**config.mk**
```make
export PLATFORM = ihp-sg13g2
export DESIGN_NAME = bram_arbiter
export DESIGN_NICKNAME = d
export VERILOG_FILES = /design/src/rtl/bram_arbiter.sv
export SDC_FILE = /design/constraint.sdc
export NUM_CORES = 1
export LEC_CHECK = 0
export ABC_AREA = 1
export ABC_CLOCK_PERIOD_IN_PS = 900
export BUFFER_PORTS_ARGS = -buffer_cell sg13g2_buf_2
export CAP_MARGIN = 10
export CORE_UTILIZATION = 34
export CTS_CLUSTER_DIAMETER = 60
export DETAILED_ROUTE_END_ITERATION = 7
export PLACE_DENSITY = 0.85
export SETUP_SLACK_MARGIN = 0.5
export SLEW_MARGIN = 20
export SYNTH_ARGS = -nofsm -noshare
export SYNTH_HDL_FRONTEND = slang
export SYNTH_SLANG_ARGS = --single-unit
```
**constraint.sdc**
```tcl
create_clock -name clock -period 0.9 [get_ports clock]
set_input_delay 0.045 -clock clock [delete_from_list [all_inputs] [get_ports clock]]
set_output_delay 0.045 -clock clock [all_outputs]
set_load 0.05 [all_outputs]
```
**src/rtl/bram_arbiter.sv**
```systemverilog
// bram_arbiter: two-requester round-robin front end for a single-clock byte-masked BRAM.
// Grants at most one access per cycle. Read data comes back one cycle after the handshake.
// Optional feature macro BRAM_ARB_CLEAR_EN: when defined, the RAM is zero-filled after
// reset before any request is accepted. When undefined, the arbiter starts directly in RUN.
module bram_arbiter #(
    parameter int unsigned ADDR_W = 8,
    parameter int unsigned DATA_W = 32,
    parameter int unsigned MASK_W = DATA_W / 8
) (
    input  logic              clock,
    input  logic              rst_n,
    // requester 0
    input  logic              req0_valid,
    output logic              req0_ready,
    input  logic              req0_we,
    input  logic [ADDR_W-1:0] req0_addr,
    input  logic [DATA_W-1:0] req0_wdata,
    input  logic [MASK_W-1:0] req0_wmask,
    output logic              resp0_valid,
    output logic [DATA_W-1:0] resp0_rdata,
    // requester 1
    input  logic              req1_valid,
    output logic              req1_ready,
    input  logic              req1_we,
    input  logic [ADDR_W-1:0] req1_addr,
    input  logic [DATA_W-1:0] req1_wdata,
    input  logic [MASK_W-1:0] req1_wmask,
    output logic              resp1_valid,
    output logic [DATA_W-1:0] resp1_rdata,
    // RAM side
    output logic [ADDR_W-1:0] raddr,
    output logic [ADDR_W-1:0] waddr,
    output logic [DATA_W-1:0] wdata,
    output logic [MASK_W-1:0] wmask,
    output logic              wren,
    input  logic [DATA_W-1:0] rdata,
    output logic              init_done
);

    logic              last;      // index of the most recently granted requester
    logic              rd_pend;   // a read was granted last cycle
    logic              rd_owner;  // requester that owns the pending read
    logic              run;
    logic              grant0;
    logic              grant1;
    logic              sel_we;
    logic [ADDR_W-1:0] sel_addr;
    logic [DATA_W-1:0] sel_wdata;
    logic [MASK_W-1:0] sel_wmask;

`ifdef BRAM_ARB_CLEAR_EN
    typedef enum logic {
        ST_CLEAR = 1'b0,
        ST_RUN   = 1'b1
    } state_t;

    state_t            state;
    state_t            state_nxt;
    logic [ADDR_W-1:0] clr_cnt;
    logic [ADDR_W-1:0] clr_cnt_nxt;

    // State register and clear-sweep address counter
    always_ff @(posedge clock or negedge rst_n) begin
        if (!rst_n) begin
            state   <= ST_CLEAR;
            clr_cnt <= '0;
        end else begin
            state   <= state_nxt;
            clr_cnt <= clr_cnt_nxt;
        end
    end

    assign run = (state == ST_RUN);
`else
    assign run = 1'b1;
`endif

    // Arbitration, RAM port drive and next-state; everything is held at 0 while in reset
    always_comb begin
        req0_ready = 1'b0;
        req1_ready = 1'b0;
        raddr      = '0;
        waddr      = '0;
        wdata      = '0;
        wmask      = '0;
        wren       = 1'b0;
        grant0     = 1'b0;
        grant1     = 1'b0;
        sel_we     = 1'b0;
        sel_addr   = '0;
        sel_wdata  = '0;
        sel_wmask  = '0;
`ifdef BRAM_ARB_CLEAR_EN
        state_nxt   = state;
        clr_cnt_nxt = clr_cnt;

        if (rst_n && !run) begin
            waddr       = clr_cnt;
            wdata       = '0;
            wmask       = '1;
            wren        = 1'b1;
            clr_cnt_nxt = clr_cnt + ADDR_W'(1);
            if (clr_cnt == '1) begin
                state_nxt = ST_RUN;
            end
        end
`endif
        if (rst_n && run) begin
            // On contention the requester that was not granted last wins
            grant0     = req0_valid & (~req1_valid | last);
            grant1     = req1_valid & (~req0_valid | ~last);
            req0_ready = grant0;
            req1_ready = grant1;

            sel_we    = grant1 ? req1_we    : req0_we;
            sel_addr  = grant1 ? req1_addr  : req0_addr;
            sel_wdata = grant1 ? req1_wdata : req0_wdata;
            sel_wmask = grant1 ? req1_wmask : req0_wmask;

            if (grant0 || grant1) begin
                if (sel_we) begin
                    waddr = sel_addr;
                    wdata = sel_wdata;
                    wmask = sel_wmask;
                    wren  = 1'b1;
                end else begin
                    raddr = sel_addr;
                end
            end
        end
    end

    // Round-robin pointer and read-response tracking
    always_ff @(posedge clock or negedge rst_n) begin
        if (!rst_n) begin
            last     <= 1'b1;
            rd_pend  <= 1'b0;
            rd_owner <= 1'b0;
        end else begin
            rd_pend  <= (grant0 & ~req0_we) | (grant1 & ~req1_we);
            rd_owner <= grant1;
            if (grant0) begin
                last <= 1'b0;
            end else if (grant1) begin
                last <= 1'b1;
            end
        end
    end

    assign resp0_valid = rd_pend & ~rd_owner;
    assign resp1_valid = rd_pend & rd_owner;
    assign resp0_rdata = rdata;
    assign resp1_rdata = rdata;
    assign init_done   = rst_n & run;

endmodule

```
==> flow_summary.json, run 1 <==
{
  "status": "finished with violations",
  "failed_checks": "setup timing",
  "setup_slack_ns": -0.2614,
  "ys_ff_latch": 3,
  "p_int_mw": 1.208,
  "cts_tree": "done",
  "max_cap_violations": 0,
  "required_ns": 0.85,
  "grt_start_max_net_pins": 9,
  "gr-usage-metal4_pct": 0.1826,
  "synth-compound-area-share_pct": 0.3272,
  "wl_per_cell_um": 24.29,
  "dp_hpwl_um": 7993,
  "via_count": 2009,
  "synth_seq_area_share_pct": 5.301,
  "synthXorXnorAreaFrac_pct": 0,
  "antenna_found_initial": 0,
  "fin_skew_ns": 0.0002092,
  "grt.overflow.total": 0,
  "die_x_um": 125.3,
  "port_buffers": 151,
  "start_kind": "register",
  "setup_viol": 53,
  "core.rowCount": 23,
  "drtAntennaViolNets": 0,
  "grt_pass1_wl_um": 14830,
  "die_y_um": 125.3,
  "synth_common_cells": "nand2_1, buf_1, nor2b_2, nor2b_1, inv_1",
  "min_path_type": "input pin to async pin",
  "cts.path.max_buffers": 2,
  "drt-total-wl_um": 10080,
  "clock_latency_ns": 0.16,
  "synth_area_um2": 2772,
  "first_pass_iters": 4,
  "synth.yosys.warnings": 1,
  "drive_above_1_share_pct": 61.69,
  "worstPathCellList": "inv_2 -> nand2_2 -> buf_2 -> nand3_1 -> nand2_2 -> nand2_2 -> buf_8 -> buf_16 -> nor2b_2 -> buf_8",
  "grt.metal3_usage_pct": 12.36,
  "cp_num_buf_inv": 5,
  "clkPwrFrac_pct": 9.1,
  "p_seq_share_pct": 10.7,
  "gr-usage-all-layers_pct": 8.465,
  "metal2_usage_pct": 22.68,
  "syn_to_final_growth_pct": 80.96,
  "ir_drop_v": 0.003859,
  "htree_levels": 1,
  "crit_arrival_ns": 1.12,
  "clk_pin_slew_worst_paths_ns": 0.03,
  "syn_avg_cell_area_um2": 9.398,
  "grt_pass1_vias": 2057,
  "fmax_ghz": 0.8611,
  "tap_cells": 0,
  "critPathMostFrequentCell": "nand2_2",
  "layout.nets": 542,
  "path_delay_family": "buffers and inverters",
  "synth_mux_area_share_pct": 0,
  "drcViolationCount": 0,
  "num_io_pins": 248,
  "globalplace.congestion": 0.5934,
  "diodes": 0,
  "min_period_over_period_pct": 129.0,
  "synthSimpleGateAreaFrac_pct": 62.50,
  "hold_viol": 0,
  "yosysTopAreaCell": "nand2_1",
  "cts_hold_buffers": 0,
  "floorplan.initialDensity_pct": 35.53,
  "numCtsBuffers": 3,
  "worstPathMaxFanout": 7,
  "worstSetupPathType": "register to primary output",
  "period_needed_ns": 1.161,
  "synth_ff_type": "dfrbpq_1",
  "comb_power_share_pct": 80.1,
  "final_util_pct": 64.29,
  "yosysMostFrequentCell": "nand2_1",
  "crit_path_max_incr_delay_ns": 0.19,
  "slew_headroom_pct": 95.65,
  "yosysTopAreaCellShare_pct": 36.13,
  "syn-num-nets": 421,
  "synth_comb_area_leader": "simple AND/OR/NAND/NOR gates",
  "cts_root_buf": "buf_4",
  "synth_area_leaders": "nand2_1, nor2b_2, buf_1",
  "slew_viol_final": 0,
  "synthCells": 295,
  "worst_pin_slew_ns": 0.1091,
  "critPathSlowestCell": "dfrbpq_2",
  "fp.coreArea_um2": 7804,
  "fin_area_um2": 5017,
  "drv_fanout": 0,
  "grt_setup_unrepaired": "yes",
  "power.net_switching_mw": 0.7504,
  "end_kind": "primary output",
  "drt_iter0_markers": 160,
  "fin_hold_ws_ns": 0.08321,
  "cts_sinks": 3,
  "tns_ns": -10.89,
  "power_density_nw_per_um2": 390.4,
  "ys_types": 14,
  "viasPerCell": 4.841,
  "postPlaceCellArea_um2": 3899,
  "dieArea_um2": 15700,
  "power_switching_share_pct": 38.31,
  "p_leak_nw": 249.2,
  "grt-busiest-layer": "Metal2"
}
power groups by stage:
stage | Combinational, mW | Sequential (mW) | Clock, mW
after floorplan | 1.17 | 0.208 | 0
after global placement | 1.21 | 0.208 | 0
after detailed placement | 1.23 | 0.210 | 0
after CTS | 1.49 | 0.210 | 0.181
after global routing | 1.66 | 0.210 | 0.194
final | 1.57 | 0.210 | 0.179
stage by stage:
stage	worst slack (ns)	power [mW]	cells
floorplan	0.01651	1.375	295
global placement	-0.07181	1.415	408
detailed placement	-0.1157	1.441	408
CTS	-0.2186	1.880	413
global route	-0.3076	2.059	415
finish	-0.2614	1.959	415
state kept, by name (all words and copies together) (netlist names):
name,count
last,1
rd_pend,1
rd_owner,1
cell type report:
class | count | area [µm²]
clock buffer | 3 | 43.55
clock inverter | 1 | 5.443
fill | 402 | 2787
inverter | 9 | 56.25
multi-input combinational | 203 | 1814
sequential | 3 | 150.6
timing repair buffer | 196 | 2947
path summary, 6_finish.rpt:
kind,start,end,slack (ns),cells past startpoint
min,rst_n,last$_DFFE_PN1P_,0.08,1
max,last$_DFFE_PN1P_,waddr[6],-0.26,10
min reg2reg,last$_DFFE_PN1P_,last$_DFFE_PN1P_,0.40,3
min in group clock,rdata[23],resp0_rdata[23],0.09,0
max in group asynchronous,rst_n,rd_owner$_DFF_PN0_,0.69,2
max reg2reg,last$_DFFE_PN1P_,rd_pend$_DFF_PN0_,0,10
placed cells by master, fill, tap and decap left out:
master / n
buf_1: 13
buf_16: 4
buf_2: 105
buf_4: 6
buf_8: 71
dfrbpq_1: 1
dfrbpq_2: 2
inv_1: 6
inv_2: 4
nand2_1: 132
nand2_2: 11
nand3_1: 6
nor2b_2: 53
o21ai_1: 1
per-layer routing:
layer / vias to the layer above / wire, µm
Metal5: - / 0
Metal2: 894 / 5806
Metal3: 61 / 4064
Metal4: 0 / 212
Metal1: 1054 / -
repair_timing:
item                                    CTS  global route
pin swaps                                 3             0
endpoints found under the setup margin   61            60
gates resized for setup                 126            18
setup buffers                             1             2
cells by family (layout without fill, tap and decap cells):
kind of cell,Yosys count,count (layout)
simple gates,202,202
buf+inv,89,209
flops,3,3
compound gates,1,1
Note: power is estimated with default switching activity, not from simulation.
==> inputs of run 2 (changes only) <==
--- a/config.mk
+++ b/config.mk
@@ -5,14 +5,15 @@
 export SDC_FILE = /design/constraint.sdc
 export NUM_CORES = 1
 export LEC_CHECK = 0
-export ABC_AREA = 1
 export ABC_CLOCK_PERIOD_IN_PS = 900
 export BUFFER_PORTS_ARGS = -buffer_cell sg13g2_buf_2
 export CAP_MARGIN = 10
-export CORE_UTILIZATION = 34
+export CELL_PAD_IN_SITES_DETAIL_PLACEMENT = 1
+export CELL_PAD_IN_SITES_GLOBAL_PLACEMENT = 1
+export CORE_UTILIZATION = 18
 export CTS_CLUSTER_DIAMETER = 60
 export DETAILED_ROUTE_END_ITERATION = 7
-export PLACE_DENSITY = 0.85
+export PLACE_DENSITY = 0.83
 export SETUP_SLACK_MARGIN = 0.5
 export SLEW_MARGIN = 20
 export SYNTH_ARGS = -nofsm -noshare
==> flow_summary.json, run 2 <==
{
  "worst_pin_slew_ns": 0.1871,
  "numCtsBuffers": 3,
  "min_period_over_period_pct": 132.5,
  "p_leak_nw": 542.4,
  "hold_viol": 0,
  "fp.coreArea_um2": 13280,
  "synth.yosys.warnings": 1,
  "tap_cells": 0,
  "setup_viol": 54,
  "num_io_pins": 248,
  "die_y_um": 152.4,
  "htree_levels": 1,
  "cts_sinks": 3,
  "gr-usage-all-layers_pct": 7.097,
  "end_kind": "primary output",
  "floorplan.initialDensity_pct": 18.69,
  "synth_ff_type": "dfrbpq_1",
  "clock_latency_ns": 0.15,
  "die_x_um": 152.4,
  "period_needed_ns": 1.193,
  "grt_pass1_wl_um": 19040,
  "antenna_found_initial": 0,
  "synthCells": 258,
  "yosysTopAreaCellShare_pct": 23.18,
  "max_cap_violations": 0,
  "synth_area_leaders": "a22oi_1, buf_1, nand3_1",
  "ys_types": 15,
  "start_kind": "register",
  "core.rowCount": 30,
  "dp.cells": 377,
  "yosysTopAreaCell": "a22oi_1",
  "viasPerCell": 6.008,
  "layout.nets": 518,
  "drv_fanout": 0,
  "final_util_pct": 37.81,
  "mostFrequentLayoutCell": "buf_2",
  "first_pass_iters": 4,
  "required_ns": 0.85,
  "synth_seq_area_share_pct": 5.926,
  "drive_above_1_share_pct": 52.94,
  "cts_root_buf": "buf_4",
  "wl_per_cell_um": 34.00,
  "worstPathMaxFanout": 8,
  "setup_slack_ns": -0.2929,
  "status": "finished with violations",
  "syn_avg_cell_area_um2": 9.621,
  "syn-num-nets": 384,
  "crit_arrival_ns": 1.15,
  "fmax_ghz": 0.8383,
  "dieArea_um2": 23230,
  "synth_area_um2": 2482,
  "drtAntennaViolNets": 0,
  "grt_setup_unrepaired": "yes",
  "globalplace.congestion": 0.6010,
  "cts_tree": "done",
  "grt_start_max_net_pins": 9,
  "worstSetupPathType": "register to primary output",
  "slew_viol_final": 0,
  "yosysMostFrequentCell": "buf_1",
  "syn_to_final_growth_pct": 102.3,
  "reg_top3": "last (1), rd_owner (1), rd_pend (1)",
  "drcViolationCount": 0,
  "failed_checks": "setup timing",
  "power_density_nw_per_um2": 353.5,
  "cts.path.max_buffers": 2,
  "drt_iter0_markers": 114,
  "fin_cells": 391,
  "dp_hpwl_um": 10610,
  "diodes": 0,
  "via_count": 2349,
  "synth_common_cells": "buf_1, a22oi_1, nand3_1, o21ai_1, buf_2",
  "grt_pass1_vias": 2473,
  "port_buffers": 151,
  "slew_headroom_pct": 92.54,
  "cts_hold_buffers": 0,
  "clk_pin_slew_worst_paths_ns": 0.03,
  "drt-total-wl_um": 13290,
  "fin_skew_ns": 0.0009665,
  "grt.overflow.total": 0,
  "ys_ff_latch": 3,
  "ir_drop_v": 0.01199,
  "layout_common_cells": "buf_2, buf_8, a22oi_1",
  "min_path_type": "input pin to primary output"
}
[run 2: stage by stage]
stage / hold slack (ns) / setup TNS (ns) / cell area, µm² / setup slack [ns] / total power [mW]
2_1_floorplan: 0.1420 / -3.064 / 2546 / -0.06949 / 1.102
3_3_place_gp: 0.09027 / -2.222 / 3981 / -0.06548 / 1.283
3_5_place_dp: 0.09027 / -4.124 / 3981 / -0.1209 / 1.313
4_1_cts: 0.09027 / -12.16 / 4748 / -0.2579 / 1.682
5_1_grt: 0.09049 / -18.28 / 5022 / -0.3982 / 1.869
6_report: 0.09006 / -13.45 / 5022 / -0.2929 / 1.775
[run 2: routing by layer]
metal	up-vias	wire length, µm	global-route usage, %
Metal2	1126	7690	19.29
Metal1	1153	-	-
Metal3	70	5298	10.20
Metal4	0	304	0.03925
Metal5	-	0	0
[run 2: path summary, 6_finish.rpt]
path	to	depth (start not counted)	start	slack (ns)
max	wdata[2]	6	last$_DFFE_PN1P_	-0.29
min	resp1_rdata[22]	0	rdata[22]	0.09
max reg2reg	rd_pend$_DFF_PN0_	5	last$_DFFE_PN1P_	0.09
min reg2reg	last$_DFFE_PN1P_	4	last$_DFFE_PN1P_	0.46
max in group asynchronous	rd_owner$_DFF_PN0_	2	rst_n	0.60
min in group asynchronous	last$_DFFE_PN1P_	2	rst_n	0.28
[run 2: timing repair]
item,CTS,global route
gates resized for setup,101,31
pin swaps,14,11
setup endpoints to repair,60,60
setup buffers,5,5
[run 2: power by group]
part | switching [mW] | internal [mW] | total, mW
clock network | 0.0430 | 0.124 | 0.167
logic | 0.683 | 0.715 | 1.40
registers | 0.00748 | 0.202 | 0.209
total | 0.734 | 1.04 | 1.78
[run 2: cell type report]
class	count	area, µm²
sequential	3	150.6
multi-input combinational	155	1531
clock buffer	3	43.55
clock inverter	1	5.443
timing repair buffer	225	3270
fill	997	8259
inverter	4	21.77
[run 2: cells by family (layout without fill, tap and decap cells)]
family / Yosys count / count (layout) / share of synthesized area (%)
buffers and inverters: 100 / 233 / 33.29
AOI/OAI and AO/OA: 97 / 97 / 39.28
and+or+nand+nor: 58 / 58 / 21.51
DFF: 3 / 3 / 5.926
[run 2: worst max-delay path: stages, from the launching register on]
cell	delay, ns
dfrbpq_2	0.20
nand2b_2	0.11
nand4_1	0.17
buf_4	0.15
buf_8	0.09
a22oi_1	0.14
buf_8	0.13
==> inputs of run 3 (changes only) <==
--- a/config.mk
+++ b/config.mk
@@ -14,6 +14,7 @@
 export CTS_CLUSTER_DIAMETER = 60
 export DETAILED_ROUTE_END_ITERATION = 7
 export PLACE_DENSITY = 0.83
+export REMOVE_ABC_BUFFERS = 1
 export SETUP_SLACK_MARGIN = 0.5
 export SLEW_MARGIN = 20
 export SYNTH_ARGS = -nofsm -noshare
==> flow_summary.json, run 3 (synthesis gave the netlist of run 2 again) <==
{
  "status": "finished with violations",
  "failed_checks": "setup timing",
  "htree_levels": 1,
  "diodes": 0,
  "required_ns": 0.85,
  "via_count": 2551,
  "drcViolationCount": 0,
  "fin_hold_ws_ns": 0.09031,
  "fmax_ghz": 0.8429,
  "period_needed_ns": 1.186,
  "syn_to_final_growth_pct": 99.34,
  "grt_setup_unrepaired": "yes",
  "cp_num_buf_inv": 4,
  "mostFrequentLayoutCell": "buf_2",
  "grt.overflow.total": 0,
  "die_y_um": 152.4,
  "wl_metal3_um": 6905,
  "worstRegToRegCells": 6,
  "crit_path_max_incr_delay_ns": 0.19,
  "path_delay_family": "buffers and inverters",
  "fin_area_um2": 4948,
  "reg_top3": "last (1), rd_owner (1), rd_pend (1)",
  "worstPathMaxFanout": 8,
  "fin_skew_ns": 0.007504,
  "slew_viol_final": 0,
  "wl_metal2_um": 7362,
  "layout_common_cells": "buf_2, buf_8, a22oi_1",
  "cp.depth": 7,
  "drt_iter0_markers": 161,
  "worst_pin_slew_ns": 0.1964,
  "die_x_um": 152.4,
  "final_util_pct": 37.25,
  "dp.cells": 376,
  "setup_slack_ns": -0.2864,
  "cts_hold_buffers": 0,
  "layout.nets": 518,
  "drive_above_1_share_pct": 51.92,
  "fin_cells": 391,
  "critPathMostFrequentCell": "buf_8",
  "first_pass_iters": 4,
  "globalplace.congestion": 0.6049,
  "grt_start_max_net_pins": 9,
  "critPathSlowestCell": "dfrbpq_2",
  "cts.path.max_buffers": 2,
  "hold_viol": 0,
  "dieArea_um2": 23230,
  "postPlaceCellArea_um2": 3814,
  "tap_cells": 0,
  "cts_root_buf": "buf_4",
  "grt_pass1_vias": 2613,
  "port_buffers": 151,
  "min_path_type": "input pin to primary output",
  "end_kind": "primary output",
  "antenna_found_initial": 0,
  "slew_headroom_pct": 92.17,
  "numCtsBuffers": 3,
  "tns_ns": -12.94,
  "worstPathCellList": "buf_1 -> nand2_2 -> nand4_1 -> buf_4 -> buf_8 -> a22oi_1 -> buf_8",
  "cts_tree": "done",
  "viasPerCell": 6.524,
  "start_kind": "register",
  "power_density_nw_per_um2": 349.2,
  "fp.coreArea_um2": 13280,
  "drt-total-wl_um": 15910,
  "min_period_over_period_pct": 131.8,
  "clk_pin_slew_worst_paths_ns": 0.03,
  "min_path_cells": 0,
  "crit_arrival_ns": 1.14,
  "setup_viol": 54,
  "drv_fanout": 0,
  "grt_pass1_wl_um": 21640,
  "wl_per_cell_um": 40.69,
  "gr-usage-all-layers_pct": 8.532,
  "dp_hpwl_um": 12860,
  "core.rowCount": 30,
  "ir_drop_v": 0.006105,
  "dr_wl_metal4_um": 401,
  "drtAntennaViolNets": 0,
  "clock_latency_ns": 0.16,
  "cts_sinks": 3,
  "dp_slack_ns": -0.1594,
  "p_leak_nw": 548.4,
  "max_cap_violations": 0,
  "worstSetupPathType": "register to primary output",
  "num_io_pins": 248,
  "totalPowerFinal_mw": 1.728,
  "floorplan.initialDensity_pct": 18.69
}
run 3: cell count changes in the layout (fill, tap and decap cells not counted), moves of 2 or more:
cell	previous run	this run
buf_8	74	69
and3_1	0	2
and3_2	2	0
buf_4	15	22
run 3: final cells by class:
cell class	instances	area, µm²
Sequential cell	3	148.8
Multi-Input combinational cell	155	1530
Fill cell	981	8334
Clock inverter	1	5.443
Inverter	4	21.77
Clock buffer	3	43.55
Timing Repair Buffer	225	3199
run 3: final timing paths:
check,from,endpoint,slack [ns]
max in group asynchronous,rst_n,last$_DFFE_PN1P_,0.68
min reg2reg,last$_DFFE_PN1P_,last$_DFFE_PN1P_,0.39
max,last$_DFFE_PN1P_,wdata[13],-0.29
min,rdata[10],resp1_rdata[10],0.09
max reg2reg,last$_DFFE_PN1P_,rd_pend$_DFF_PN0_,0.04
min in group asynchronous,rst_n,rd_owner$_DFF_PN0_,0.16
run 3: worst register-to-register path, stage by stage (launching register included):
cell and delay (ns):
dfrbpq_2 0.19, nand2b_2 0.10, buf_2 0.09, nand4_1 0.12, buf_4 0.13, buf_1 0.07, nand2_2 0.02
run 3: layer usage:
layer	track usage [%]	vias up	part of all wire, %
Metal2	18.41	1230	46
Metal3	13.25	124	43
Metal1	-	1151	-
Metal5	2.655	-	7.8
Metal4	0.07849	46	2.5
run 3: report_power, final:
part	internal [mW]	switching [mW]
Combinational	0.659	0.672
Clock	0.125	0.0643
Sequential	0.201	0.00605
Total	0.984	0.743
run 3: timing repair:
item                                    CTS  global route
setup buffers                             4             7
pin swaps                                22            33
resized for setup                       106            30
endpoints found under the setup margin   61            61
